The PDK used here is ASAP7 with modified .lib files: the timing, capacitance and power values were changed, while the .lef, .gds and wire RC files are unchanged. All results below are for the modified .lib, and differ from what the original PDK gives.

## src/rtl/mem_access_unit.sv

```systemverilog
// mem_access_unit: load/store controller between execute and data memory.
// Runs a req/ready handshake, flags misalignment and memory timeouts.
module mem_access_unit #(
    parameter int TIMEOUT_CYCLES = 255,
    parameter int CNT_W          = 8
) (
    input  logic        clk,
    input  logic        rst_n,
    input  logic        start,
    input  logic        is_store,
    input  logic [2:0]  funct3,
    input  logic [31:0] addr,
    input  logic [31:0] store_data,
    output logic        busy,
    output logic        done,
    output logic        err_align,
    output logic        err_timeout,
    output logic [31:0] dmem_out,
    output logic [6:0]  load_type,
    output logic        mem_req,
    output logic        mem_we,
    output logic [29:0] mem_addr,
    output logic [3:0]  mem_be,
    output logic [31:0] mem_wdata,
    input  logic        mem_ready,
    input  logic [31:0] mem_rdata
);

    typedef enum logic [1:0] {
        S_IDLE,
        S_REQ,
        S_DONE
    } state_t;

    localparam logic [CNT_W-1:0] LAST = CNT_W'(TIMEOUT_CYCLES - 1);

    state_t           r_state;
    state_t           w_next;
    logic [CNT_W-1:0] r_cnt;
    logic             r_we;
    logic [29:0]      r_addr;
    logic [3:0]       r_be;
    logic [31:0]      r_wdata;
    logic [6:0]       r_lt;
    logic [31:0]      r_dmem;
    logic [6:0]       r_load_type;
    logic             r_err_align;
    logic             r_err_timeout;

    logic [1:0]       w_k;
    logic             w_fault;
    logic [3:0]       w_be;
    logic [31:0]      w_wdata;
    logic [6:0]       w_lt;
    logic             w_hs;
    logic             w_set_align;
    logic             w_set_to;

    assign w_k = addr[1:0];

    // Alignment / illegal-size check on the incoming request
    always_comb begin
        w_fault = 1'b0;
        unique case (funct3)
            3'd0, 3'd4: w_fault = 1'b0;
            3'd1, 3'd5: w_fault = addr[0];
            3'd2:       w_fault = |addr[1:0];
            default:    w_fault = 1'b1;
        endcase
    end

    // Byte-lane enables and lane-replicated write data
    always_comb begin
        w_be    = 4'hF;
        w_wdata = 32'h0;
        if (is_store) begin
            unique case (funct3[1:0])
                2'b00: begin
                    w_be    = 4'b0001 << w_k;
                    w_wdata = {4{store_data[7:0]}};
                end
                2'b01: begin
                    w_be    = addr[1] ? 4'b1100 : 4'b0011;
                    w_wdata = {2{store_data[15:0]}};
                end
                default: begin
                    w_be    = 4'hF;
                    w_wdata = store_data;
                end
            endcase
        end
    end

    // Writeback parse code for the load
    always_comb begin
        w_lt = 7'd0;
        unique case (funct3)
            3'd0:    w_lt = {5'd0, w_k};
            3'd1:    w_lt = addr[1] ? 7'd6 : 7'd4;
            3'd2:    w_lt = 7'd7;
            3'd4:    w_lt = 7'd8 + {5'd0, w_k};
            3'd5:    w_lt = addr[1] ? 7'd13 : 7'd12;
            default: w_lt = 7'd0;
        endcase
    end

    // State register
    always_ff @(posedge clk or negedge rst_n) begin
        if (!rst_n) r_state <= S_IDLE;
        else        r_state <= w_next;
    end

    // Next-state and completion events
    always_comb begin
        w_next      = r_state;
        w_hs        = 1'b0;
        w_set_align = 1'b0;
        w_set_to    = 1'b0;
        unique case (r_state)
            S_IDLE: begin
                if (start) begin
                    w_next      = w_fault ? S_DONE : S_REQ;
                    w_set_align = w_fault;
                end
            end
            S_REQ: begin
                if (mem_ready) begin
                    w_hs   = 1'b1;
                    w_next = S_DONE;
                end else if (r_cnt == LAST) begin
                    w_set_to = 1'b1;
                    w_next   = S_DONE;
                end
            end
            S_DONE:  w_next = S_IDLE;
            default: w_next = S_IDLE;
        endcase
    end

    // Count REQ cycles spent waiting for the memory
    always_ff @(posedge clk or negedge rst_n) begin
        if (!rst_n)
            r_cnt <= '0;
        else if (r_state == S_REQ && !mem_ready)
            r_cnt <= r_cnt + 1'b1;
        else
            r_cnt <= '0;
    end

    // Capture the request when it is accepted in IDLE
    always_ff @(posedge clk or negedge rst_n) begin
        if (!rst_n) begin
            r_we    <= 1'b0;
            r_addr  <= '0;
            r_be    <= '0;
            r_wdata <= '0;
            r_lt    <= '0;
        end else if (r_state == S_IDLE && start) begin
            r_we    <= is_store;
            r_addr  <= addr[31:2];
            r_be    <= w_be;
            r_wdata <= w_wdata;
            r_lt    <= w_lt;
        end
    end

    // Register the read word and its parse code on a load handshake
    always_ff @(posedge clk or negedge rst_n) begin
        if (!rst_n) begin
            r_dmem      <= '0;
            r_load_type <= '0;
        end else if (w_hs && !r_we) begin
            r_dmem      <= mem_rdata;
            r_load_type <= r_lt;
        end
    end

    // Error flags live only for the DONE cycle
    always_ff @(posedge clk or negedge rst_n) begin
        if (!rst_n) begin
            r_err_align   <= 1'b0;
            r_err_timeout <= 1'b0;
        end else begin
            r_err_align   <= w_set_align;
            r_err_timeout <= w_set_to;
        end
    end

    assign busy        = (r_state == S_REQ);
    assign mem_req     = (r_state == S_REQ);
    assign done        = (r_state == S_DONE);
    assign err_align   = r_err_align;
    assign err_timeout = r_err_timeout;
    assign dmem_out    = r_dmem;
    assign load_type   = r_load_type;
    assign mem_we      = r_we;
    assign mem_addr    = r_addr;
    assign mem_be      = r_be;
    assign mem_wdata   = r_wdata;

endmodule
```

## config.mk

```make
export PLATFORM = asap7
export DESIGN_NAME = mem_access_unit
export DESIGN_NICKNAME = d
export VERILOG_FILES = /design/src/rtl/mem_access_unit.sv
export SDC_FILE = /design/constraint.sdc
export NUM_CORES = 1
export LEC_CHECK = 0
export BC_NLDM_LIB_FILES = /design/modified/asap7sc7p5t_AO_RVT_FF_nldm_211120.lib /design/modified/asap7sc7p5t_INVBUF_RVT_FF_nldm_220122.lib /design/modified/asap7sc7p5t_OA_RVT_FF_nldm_211120.lib /design/modified/asap7sc7p5t_SIMPLE_RVT_FF_nldm_211120.lib /design/modified/asap7sc7p5t_SEQ_RVT_FF_nldm_220123.lib
export BUFFER_PORTS_ARGS = -buffer_cell BUFx2_ASAP7_75t_R
export CORE_AREA = 1 1 18.1 18.3
export CORNER = BC
export DETAILED_ROUTE_END_ITERATION = 12
export DIE_AREA = 0 0 19.1 19.3
export PLACE_DENSITY_LB_ADDON = 0.3
export SKIP_CTS_REPAIR_TIMING = 1
export SLEW_MARGIN = 30
export SYNTH_ARGS = -nofsm -noshare
export SYNTH_HDL_FRONTEND = slang
export SYNTH_SLANG_ARGS = --single-unit
export TNS_END_PERCENT = 5
```

## constraint.sdc

```tcl
# times in ps, capacitances in fF
create_clock -name clk -period 590 [get_ports clk]
set_clock_uncertainty 5 [all_clocks]
set_input_delay 88.5 -clock clk [delete_from_list [all_inputs] [get_ports clk]]
set_output_delay 88.5 -clock clk [all_outputs]
set_load 1 [all_outputs]
```

## asap7_excerpts/config.mk

```make
# Some lines of asap7/config.mk
# The design's config.mk overrides what is set with ?=.
export DONT_USE_CELLS          = *x1p*_ASAP7* *xp*_ASAP7*
export DONT_USE_CELLS          += SDF* ICG*
export PLACE_DENSITY ?= 0.60
export MIN_ROUTING_LAYER       ?= M2
export MIN_CLK_ROUTING_LAYER   ?= M4
export MAX_ROUTING_LAYER       ?= M7
```

## asap7_excerpts/tech.lef

```lef
# Some lines of asap7/lef/asap7_tech_1x_201209.lef
LAYER M1
  TYPE ROUTING ;
  DIRECTION VERTICAL ;
  PITCH 0.036 ;
  WIDTH 0.018 ;
END M1
LAYER M2
  TYPE ROUTING ;
  DIRECTION HORIZONTAL ;
  WIDTH 0.018 ;
  PITCH 0.045 0.036 ;
END M2
LAYER M3
  TYPE ROUTING ;
  DIRECTION VERTICAL ;
  PITCH 0.036 ;
  WIDTH 0.018 ;
END M3
LAYER M4
  TYPE ROUTING ;
  DIRECTION HORIZONTAL ;
  PITCH 0.048 ;
  WIDTH 0.024 ;
END M4
LAYER M5
  TYPE ROUTING ;
  DIRECTION VERTICAL ;
  PITCH 0.048 ;
  WIDTH 0.024 ;
END M5
LAYER M6
  TYPE ROUTING ;
  DIRECTION HORIZONTAL ;
  PITCH 0.064 ;
  WIDTH 0.032 ;
END M6
LAYER M7
  TYPE ROUTING ;
  DIRECTION VERTICAL ;
  PITCH 0.064 ;
  WIDTH 0.032 ;
  TYPE ROUTING ;
  DIRECTION VERTICAL ;
END M7
# Some lines of asap7/lef/asap7sc7p5t_28_R_1x_220121a.lef
SITE asap7sc7p5t
  CLASS CORE ;
  SIZE 0.054 BY 0.270 ;
END asap7sc7p5t
```

## asap7_excerpts/setRC.tcl

```tcl
# Some lines of asap7/setRC.tcl
# Resistance in kohm and capacitance in fF, per um of wire. Final timing uses extracted values instead.
set_layer_rc -layer M2 -resistance 4.62311E-02 -capacitance 1.84542E-01
set_layer_rc -layer M3 -resistance 3.63251E-02 -capacitance 1.53955E-01
set_layer_rc -layer M4 -resistance 2.03083E-02 -capacitance 1.89434E-01
set_layer_rc -layer M5 -resistance 1.93005E-02 -capacitance 1.71593E-01
set_layer_rc -layer M6 -resistance 1.18619E-02 -capacitance 1.76146E-01
set_layer_rc -layer M7 -resistance 1.25311E-02 -capacitance 1.47030E-01
set_wire_rc -signal -resistance 3.23151E-02 -capacitance 1.73323E-01
set_wire_rc -clock -resistance 5.13971E-02 -capacitance 1.44549E-01
```

## asap7_excerpts/modified/cells.lib

```liberty
/* modified .lib: these are not the original PDK's values */
/* Excerpt of the modified library that the flow read. It holds, for a selection of cell families,
   the type with the most total area after synthesis. Some cells of the worst setup path after
   layout are included. Delay tables are given for some arcs of that path, cut to the rows and
   columns near its slews and loads. The other tables are samples, cut to their first index points.
   All files have the units and conditions of the first. Other cells, attributes and tables are
   omitted. */
/* /design/modified/asap7sc7p5t_AO_RVT_FF_nldm_211120.lib (modified) */
library (asap7sc7p5t_AO_RVT_FF_nldm_211120) {
  delay_model : table_lookup;
  capacitive_load_unit (1,ff);
  leakage_power_unit : "1pW";
  time_unit : "1ps";
  voltage_unit : "1V";
  input_threshold_pct_fall : 50;
  input_threshold_pct_rise : 50;
  nom_voltage : 0.77;
  output_threshold_pct_fall : 50;
  output_threshold_pct_rise : 50;
  slew_lower_threshold_pct_fall : 10;
  slew_lower_threshold_pct_rise : 10;
  slew_upper_threshold_pct_fall : 90;
  slew_upper_threshold_pct_rise : 90;
  lu_table_template (delay_template_7x7_x1) {
    variable_1 : input_net_transition;
    variable_2 : total_output_net_capacitance;
  }
  power_lut_template (power_template_7x7_x1) {
    variable_1 : input_transition_time;
    variable_2 : total_output_net_capacitance;
  }
  cell (AO21x1_ASAP7_75t_R) {
    area : 0.08748;
    leakage_power () {
      value : 189.455;
    }
    pin (Y) {
      direction : output;
      function : "(A1 * A2) + (B)";
      max_capacitance : 46.08;
      timing () {
        related_pin : "A1";
        timing_sense : positive_unate;
        timing_type : combinational;
        cell_rise (delay_template_7x7_x1) {
          index_1 ("5, 10, 20");
          index_2 ("0.72, 1.44, 2.88");
          values ( \
            "12.6747, 15.0129, 19.201", \
            "13.5772, 15.9192, 20.1017", \
            "15.0714, 17.4562, 21.6833" \
          );
        }
      }
      internal_power () {
        related_pin : "B";
        when : "(!A1 * !A2)";
        rise_power (power_template_7x7_x1) {
          index_1 ("5, 10");
          index_2 ("0.72, 1.44, 2.88");
          values ( \
            "0.0734922, 0.0769496, 0.0799479", \
            "0.0699634, 0.0728084, 0.0759118" \
          );
        }
      }
    }
    pin (A1) {
      direction : input;
      capacitance : 0.700609;
      rise_capacitance : 0.700609;
      fall_capacitance : 0.691105;
    }
    pin (A2) {
      direction : input;
      capacitance : 0.716615;
      rise_capacitance : 0.716615;
      fall_capacitance : 0.716421;
    }
    pin (B) {
      direction : input;
      capacitance : 0.716943;
      rise_capacitance : 0.708304;
      fall_capacitance : 0.716943;
    }
  }
}
/* /design/modified/asap7sc7p5t_INVBUF_RVT_FF_nldm_220122.lib (modified) */
library (asap7sc7p5t_INVBUF_RVT_FF_nldm_211120) {
  lu_table_template (delay_template_7x7_x1) {
    variable_1 : input_net_transition;
    variable_2 : total_output_net_capacitance;
  }
  cell (BUFx2_ASAP7_75t_R) {
    area : 0.0729;
    leakage_power () {
      value : 240.061;
    }
    pin (Y) {
      direction : output;
      function : "A";
      max_capacitance : 92.16;
      timing () {
        related_pin : "A";
        timing_sense : positive_unate;
        timing_type : combinational;
        cell_rise (delay_template_7x7_x1) {
          index_1 ("10, 20");
          index_2 ("1.44, 2.88");
          values ( \
            "16.2437, 18.8505", \
            "19.3317, 21.9222" \
          );
        }
      }
    }
    pin (A) {
      direction : input;
      capacitance : 0.611665;
      rise_capacitance : 0.611665;
      fall_capacitance : 0.611308;
    }
  }
  cell (INVx1_ASAP7_75t_R) {
    area : 0.04374;
    leakage_power () {
      value : 82.519;
    }
    pin (Y) {
      direction : output;
      function : "!A";
      max_capacitance : 46.08;
      timing () {
        related_pin : "A";
        timing_sense : negative_unate;
        timing_type : combinational;
        cell_rise (delay_template_7x7_x1) {
          index_1 ("40, 80, 160");
          index_2 ("11.52, 23.04, 46.08");
          values ( \
            "46.7983, 77.5631, 138.73", \
            "60.8874, 91.7607, 152.884", \
            "82.2087, 119.968, 182.477" \
          );
        }
      }
    }
    pin (A) {
      direction : input;
      capacitance : 0.642693;
      rise_capacitance : 0.642657;
      fall_capacitance : 0.642693;
    }
  }
}
/* /design/modified/asap7sc7p5t_OA_RVT_FF_nldm_211120.lib (modified) */
library (asap7sc7p5t_OA_RVT_FF_nldm_211120) {
  lu_table_template (delay_template_7x7_x1) {
    variable_1 : input_net_transition;
    variable_2 : total_output_net_capacitance;
  }
  cell (OA21x2_ASAP7_75t_R) {
    area : 0.10206;
    leakage_power () {
      value : 182.325;
    }
    pin (Y) {
      direction : output;
      function : "(A1 * B) + (A2 * B)";
      max_capacitance : 92.16;
      timing () {
        related_pin : "A1";
        timing_sense : positive_unate;
        timing_type : combinational;
        cell_rise (delay_template_7x7_x1) {
          index_1 ("5, 10");
          index_2 ("1.44, 2.88");
          values ( \
            "23.5123, 27.3166", \
            "25.7094, 29.5145" \
          );
        }
      }
    }
    pin (A1) {
      direction : input;
      capacitance : 0.581256;
      rise_capacitance : 0.573513;
      fall_capacitance : 0.581256;
    }
    pin (A2) {
      direction : input;
      capacitance : 0.609581;
      rise_capacitance : 0.609581;
      fall_capacitance : 0.609516;
    }
    pin (B) {
      direction : input;
      capacitance : 0.598142;
      rise_capacitance : 0.598142;
      fall_capacitance : 0.591497;
    }
  }
}
/* /design/modified/asap7sc7p5t_SIMPLE_RVT_FF_nldm_211120.lib (modified) */
library (asap7sc7p5t_SIMPLE_RVT_FF_nldm_250407) {
  lu_table_template (delay_template_7x7) {
    variable_1 : input_net_transition;
    variable_2 : total_output_net_capacitance;
  }
  power_lut_template (power_template_7x7) {
    variable_1 : input_transition_time;
    variable_2 : total_output_net_capacitance;
  }
  cell (AND2x2_ASAP7_75t_R) {
    area : 0.08748;
    cell_leakage_power : 134.343;
    leakage_power () {
      value : 134.343;
    }
    pin (Y) {
      direction : output;
      function : "(A * B)";
      max_capacitance : 92.16;
      timing () {
        related_pin : "B";
        timing_sense : positive_unate;
        timing_type : combinational;
        cell_rise (delay_template_7x7) {
          index_1 ("160, 320");
          index_2 ("1.44, 2.88, 5.76");
          values ( \
            "42.5934, 46.309, 52.3145", \
            "50.6056, 54.8405, 61.3341" \
          );
        }
      }
      internal_power () {
        related_pin : "B";
        rise_power (power_template_7x7) {
          index_1 ("5, 10");
          index_2 ("1.44, 2.88");
          values ( \
            "0.496628, 0.513212", \
            "0.489118, 0.503614" \
          );
        }
      }
    }
    pin (A) {
      direction : input;
      capacitance : 0.503319;
      rise_capacitance : 0.503319;
      fall_capacitance : 0.49327;
    }
    pin (B) {
      direction : input;
      capacitance : 0.51354;
      rise_capacitance : 0.512764;
      fall_capacitance : 0.51354;
    }
  }
  cell (NAND2x1_ASAP7_75t_R) {
    area : 0.08748;
    cell_leakage_power : 126.329;
    leakage_power () {
      value : 126.329;
    }
    pin (Y) {
      direction : output;
      function : "(!A) + (!B)";
      max_capacitance : 46.08;
      timing () {
        related_pin : "A";
        timing_sense : negative_unate;
        timing_type : combinational;
        cell_rise (delay_template_7x7) {
          index_1 ("5, 10");
          index_2 ("0.72, 1.44");
          values ( \
            "8.76308, 11.0256", \
            "10.6152, 12.8913" \
          );
        }
      }
    }
    pin (A) {
      direction : input;
      capacitance : 1.23004;
      rise_capacitance : 1.23004;
      fall_capacitance : 1.19165;
    }
    pin (B) {
      direction : input;
      capacitance : 1.23183;
      rise_capacitance : 1.22999;
      fall_capacitance : 1.23183;
    }
  }
  cell (NOR2x1_ASAP7_75t_R) {
    area : 0.08748;
    cell_leakage_power : 90.3696;
    leakage_power () {
      value : 90.3696;
    }
    pin (Y) {
      direction : output;
      function : "(!A * !B)";
      max_capacitance : 46.08;
      timing () {
        related_pin : "A";
        timing_sense : negative_unate;
        timing_type : combinational;
        cell_rise (delay_template_7x7) {
          index_1 ("5, 10");
          index_2 ("0.72, 1.44");
          values ( \
            "9.67885, 12.3736", \
            "11.4174, 14.1981" \
          );
        }
      }
    }
    pin (A) {
      direction : input;
      capacitance : 0.893341;
      rise_capacitance : 0.863255;
      fall_capacitance : 0.893341;
    }
    pin (B) {
      direction : input;
      capacitance : 0.905436;
      rise_capacitance : 0.905436;
      fall_capacitance : 0.903829;
    }
  }
  cell (OR2x2_ASAP7_75t_R) {
    area : 0.08748;
    cell_leakage_power : 183.694;
    leakage_power () {
      value : 183.694;
    }
    pin (Y) {
      direction : output;
      function : "(A) + (B)";
      max_capacitance : 92.16;
      timing () {
        related_pin : "A";
        timing_sense : positive_unate;
        timing_type : combinational;
        cell_rise (delay_template_7x7) {
          index_1 ("5, 10");
          index_2 ("1.44, 2.88");
          values ( \
            "19.7115, 22.9618", \
            "21.8653, 25.1072" \
          );
        }
      }
    }
    pin (A) {
      direction : input;
      capacitance : 0.62579;
      rise_capacitance : 0.612047;
      fall_capacitance : 0.62579;
    }
    pin (B) {
      direction : input;
      capacitance : 0.623526;
      rise_capacitance : 0.623526;
      fall_capacitance : 0.622903;
    }
  }
  cell (TIEHIx1_ASAP7_75t_R) {
    area : 0.04374;
    cell_leakage_power : 1.15025;
    leakage_power () {
      value : 1.15025;
    }
    pin (H) {
      direction : output;
      function : "1";
    }
  }
  cell (XOR2x2_ASAP7_75t_R) {
    area : 0.16038;
    cell_leakage_power : 228.694;
    leakage_power () {
      value : 228.694;
    }
    pin (Y) {
      direction : output;
      function : "(A * !B) + (!A * B)";
      max_capacitance : 92.16;
      timing () {
        related_pin : "A";
        timing_sense : non_unate;
        timing_type : combinational;
        cell_rise (delay_template_7x7) {
          index_1 ("5, 10, 20");
          index_2 ("1.44, 2.88, 5.76");
          values ( \
            "40.8394, 45.41, 53.1906", \
            "43.4335, 48.0115, 55.7905", \
            "47.9452, 52.5269, 60.3108" \
          );
        }
      }
    }
    pin (A) {
      direction : input;
      capacitance : 0.91616;
      rise_capacitance : 0.845221;
      fall_capacitance : 0.91616;
    }
    pin (B) {
      direction : input;
      capacitance : 0.995201;
      rise_capacitance : 0.995201;
      fall_capacitance : 0.989184;
    }
  }
}
/* /design/modified/asap7sc7p5t_SEQ_RVT_FF_nldm_220123.lib (modified) */
library (asap7sc7p5t_SEQ_RVT_FF_nldm_220123) {
  lu_table_template (delay_template_7x7) {
    variable_1 : input_net_transition;
    variable_2 : total_output_net_capacitance;
  }
  power_lut_template (passive_power_template_7x1) {
    variable_1 : input_transition_time;
  }
  cell (DFFASRHQNx1_ASAP7_75t_R) {
    area : 0.37908;
    leakage_power () {
      value : 417.569;
    }
    pin (QN) {
      direction : output;
      function : "IQN";
      max_capacitance : 46.08;
      timing () {
        related_pin : "CLK";
        timing_sense : non_unate;
        timing_type : rising_edge;
        cell_fall (delay_template_7x7) {
          index_1 ("10, 20, 40");
          index_2 ("2.88, 5.76, 11.52");
          values ( \
            "89.3448, 107.161, 135.901", \
            "94.5333, 112.35, 141.086", \
            "102.188, 120.019, 148.772" \
          );
        }
      }
    }
    pin (CLK) {
      direction : input;
      capacitance : 0.432711;
      rise_capacitance : 0.432711;
      fall_capacitance : 0.432544;
      internal_power () {
        when : "(!D * !RESETN * !SETN * !QN)";
        rise_power (passive_power_template_7x1) {
          index_1 ("5, 10");
          values ( \
            "0.250875, 0.247245" \
          );
        }
      }
    }
    pin (D) {
      direction : input;
      capacitance : 0.536149;
      rise_capacitance : 0.536149;
      fall_capacitance : 0.533639;
    }
    pin (RESETN) {
      direction : input;
      capacitance : 0.690502;
      rise_capacitance : 0.690502;
      fall_capacitance : 0.688261;
    }
    pin (SETN) {
      direction : input;
      capacitance : 1.00144;
      rise_capacitance : 0.999415;
      fall_capacitance : 1.00144;
    }
    ff (IQN,IQNN) {
      clear : "!SETN";
      clocked_on : "CLK";
      next_state : "!D";
      preset : "!RESETN";
    }
  }
}
```

# results with the modified .lib
-- Cells and area after synthesis, for the excerpt's cell types
- instances and area (cell ; count ; area (µm²)):
    DFFASRHQNx1 ; 119 ; 45.111
    AO21x1 ; 87 ; 7.611
    AND2x2 ; 60 ; 5.249
    INVx1 ; 114 ; 4.986
    BUFx2 ; 44 ; 3.208
    OA21x2 ; 13 ; 1.327
    OR2x2 ; 11 ; 0.962
    NAND2x1 ; 6 ; 0.525
    XOR2x2 ; 2 ; 0.321
    NOR2x1 ; 3 ; 0.262
    TIEHIx1 ; 1 ; 0.044
    other types (23) ; 127 ; 16.621
    total ; 587 ; 86.226

-- Slew, load and delay along the final worst setup path
Loads are pin plus wire capacitance. Wire resistance can move a delay away from a plain table lookup.
- path kind: register to output
- launch clock arrival: 70.9 ps
- arc by arc (cell ; arc ; transitions ; input wire delay (ps) ; input slew (ps) ; load capacitance (fF) ; arc delay (ps) ; output arrival (ps)):
    DFFASRHQNx1 ; CLK to QN ; rise to fall ; 0.0 ; 12.6 ; 6.59 ; 112.5 ; 183.3
    INVx1 ; A to Y ; fall to rise ; 0.3 ; 84.5 ; 28.18 ; 99.9 ; 283.5
    AND2x2 ; B to Y ; rise to rise ; 0.8 ; 192.9 ; 2.16 ; 46.1 ; 330.5
    BUFx2 ; A to Y ; rise to rise ; 0.2 ; 19.3 ; 1.18 ; 18.6 ; 349.3
- data arrival time: 349.4 ps
- data required time: 496.5 ps
- path slack: 147.1 ps

# results with the modified .lib
==> flow_metrics.tcl <==
set metrics [dict create \
    peakVddDrop_mv 2.13 \
    power_density_nw_per_um2 10300 \
    worstRegToRegCells 5 \
    dieArea_sq_um 369 \
    slew_violations 0 \
    antenna_cells 0 \
    htree_levels 4 \
    end_kind "output port" \
    critPathKind "flip-flop to output port" \
    synthArstFlopShare_pct 100 \
    drive_gt1_share_pct 40.4 \
    reg2reg_from "r_state[1]" \
    cp.arrival_ps 349 \
    track_usage_pct 7.30 \
    dp_hpwl_um 1580 \
    vias 6625 \
    avgSynthCellArea_sq_um 0.147 \
    ys_top_cells_by_area "DFFASRHQNx1 52%, AO21x1 8.8%, AND2x2 6.1%" \
    utilization_pct 39.2 \
    clk_latency_ps 71 \
    yosysTopAreaCell "DFFASRHQNx1" \
    finalSetupViolations 0 \
    ios 215 \
    clock_sinks 119 \
    critPathLaunchType "flip-flop" \
    cp_max_fo 41 \
    fin_crit_ps 443 \
    tns_ps 0 \
    routed_via_density 6.38 \
    cts_root_buf "BUFx4" \
    p_leak_uw 0.115 \
    hold_viol 0 \
    tritoncts "built" \
    start_util_pct 29.7 \
    startpoint "r_state[0]" \
    fmax_ghz 2.26 \
    netlist_area_sq_um 86.2 \
    wire_per_inst_um 2.12 \
    run_status "finished, final reports clean" \
    drt-initial-drc-count 110 \
    synth.distinct_cells 34 \
    clk_pin_slew_worst_paths_ps 13 \
    syn_inst 587 \
    cp_data_required_time_ps 497 \
    grt_max_degree 82 \
    fp.dieW_um 19.1 \
    tightest_slew_ps 199 \
    synth_seq_area_share_pct 52.3 \
    n_fill_cell 1491 \
    crit_end "busy" \
    final_nets 1003 \
    grt.overflow.total 0 \
    routabilityCongestion 0.537 \
    synth-seq-cells 119 \
    area_delta_synth_final_pct 32.0 \
    ant_nets 0 \
    timing.rr.end "mem_wdata[30]" \
    drc_errors 0 \
    clockBufferDepth 2 \
    portBuffers 211 \
    die_h_um 19.3 \
    grt_pass1_wl_um 3350 \
    first_global_vias 6148 \
    rrSetupSlack_ps 233 \
    grt_setup_unrepaired "false" \
    core_area_sq_um 290 \
    fin_crit_sh_pct 75.1 \
    slew-limit-headroom_pct 37.8 \
    numCtsBuffers 17 \
    maxCapViolCount 0 \
    yosys.area.top_type_share_pct 52.3 \
    finalWirelength_um 2200 \
    yosysWarnings 1 \
    drt_pass1_iterations 4 \
    synth-main-ff-cell "DFFASRHQNx1" \
    rows 63 \
    holdCritPathClass "input pin to async pin" \
]
## how the worst min path moves through the flow
stage | startpoint | endpoint | slack (ps)
floorplan | rst_n | dmem_out[0] | 52
finish | rst_n | mem_addr[27] | 8
global placement | mem_be[0] | mem_be[0] | 62
global route | rst_n | mem_addr[27] | 4
detailed placement | mem_be[1] | mem_be[1] | 63
CTS | rst_n | mem_addr[27] | 18
## report_power, final
group          internal, uW  total (uW)  switching [uW]
Clock                   168         311             144
Combinational           193         468             275
Sequential              348         393            44.9
## state kept, by name, indices dropped and copies added, names as in the netlist
name,cells
dmem_out,32
err_align,1
mem_wdata,32
r_cnt,8
mem_addr,30
mem_be,4
r_state,2
err_timeout,1
load_type,4
r_lt,4
mem_we,1
## Yosys cell counts (5+ instances only)
library cell	instances
AO211x2	8
AND5x1	36
INVx1	114
OAI21x1	5
AND3x1	16
NAND2x1	6
AO21x1	87
OR2x2	11
AO32x1	9
AOI21x1	6
DFFASRHQNx1	119
AO22x1	10
AND2x2	60
BUFx2	44
OA21x2	13
OR4x1	5
AO31x2	9
## layer usage
layer | vias to the layer above | wire length, um | global-route usage (%)
M6 | 0 | 0 | 0
M2 | 3595 | 883 | 17.3
M5 | 0 | 113 | 2.78
M1 | 2463 | - | -
M7 | - | 0 | 0
M3 | 454 | 957 | 13.0
M4 | 113 | 245 | 3.01
## cells by family after synthesis
family          share of synthesized area, %
other cells                            0.101
simple gates                            16.3
compound gates                          20.9
buf+inv                                 9.98
xor+xnor                               0.372
flops                                   52.3
## per-stage QoR
step                cell area, sq um  total power [uW]  setup WS [ps]  hold slack, ps  instances
floorplan                       91.5               695            304            52.2        707
global placement                 108               870            222            61.9       1003
detailed placement               108               871            220            62.8       1003
CTS                              113              1190            138            17.8       1035
global route                     114              1230            129            4.17       1038
finish                           114              1170            147            7.81       1038
## critical path: stages, from the launching register on
cell         delay (ps)
DFFASRHQNx1         112
INVx1               100
AND2x2               46
BUFx2                19
## area by class of cell
| class | count | area, sq um | area share (%) |
|---|---|---|---|
| Clock buffer | 20 | 4.33 | 3.80 |
| Clock inverter | 12 | 1.12 | 0.986 |
| Inverter | 115 | 5.04 | 4.43 |
| Multi-Input combinational cell | 303 | 32.6 | 28.6 |
| Sequential cell | 119 | 45.1 | 39.6 |
| Tap cell | 126 | 3.67 | 3.23 |
| Tie cell | 122 | 5.34 | 4.69 |
| Timing Repair Buffer | 221 | 16.7 | 14.6 |
## cells in the final DEF (no fill, tap or decap), types with 3 or more instances in the layout
| master | n |
|---|---|
| AND2x2 | 60 |
| AND3x1 | 15 |
| AND5x1 | 36 |
| AO211x2 | 8 |
| AO21x1 | 87 |
| AO22x1 | 10 |
| AO31x2 | 9 |
| AO32x1 | 9 |
| AOI21x1 | 6 |
| BUFx10 | 16 |
| BUFx16f | 4 |
| BUFx2 | 211 |
| BUFx3 | 8 |
| DFFASRHQNx1 | 119 |
| INVx1 | 114 |
| INVx3 | 3 |
| INVx6 | 4 |
| NAND2x1 | 6 |
| NOR2x1 | 3 |
| OA21x2 | 13 |
| OA31x2 | 3 |
| OAI21x1 | 5 |
| OR2x2 | 11 |
| OR3x1 | 3 |
| OR4x1 | 5 |
| TIEHIx1 | 119 |
| TIELOx1 | 3 |
No activity file was read; power rests on OpenSTA's default activity.
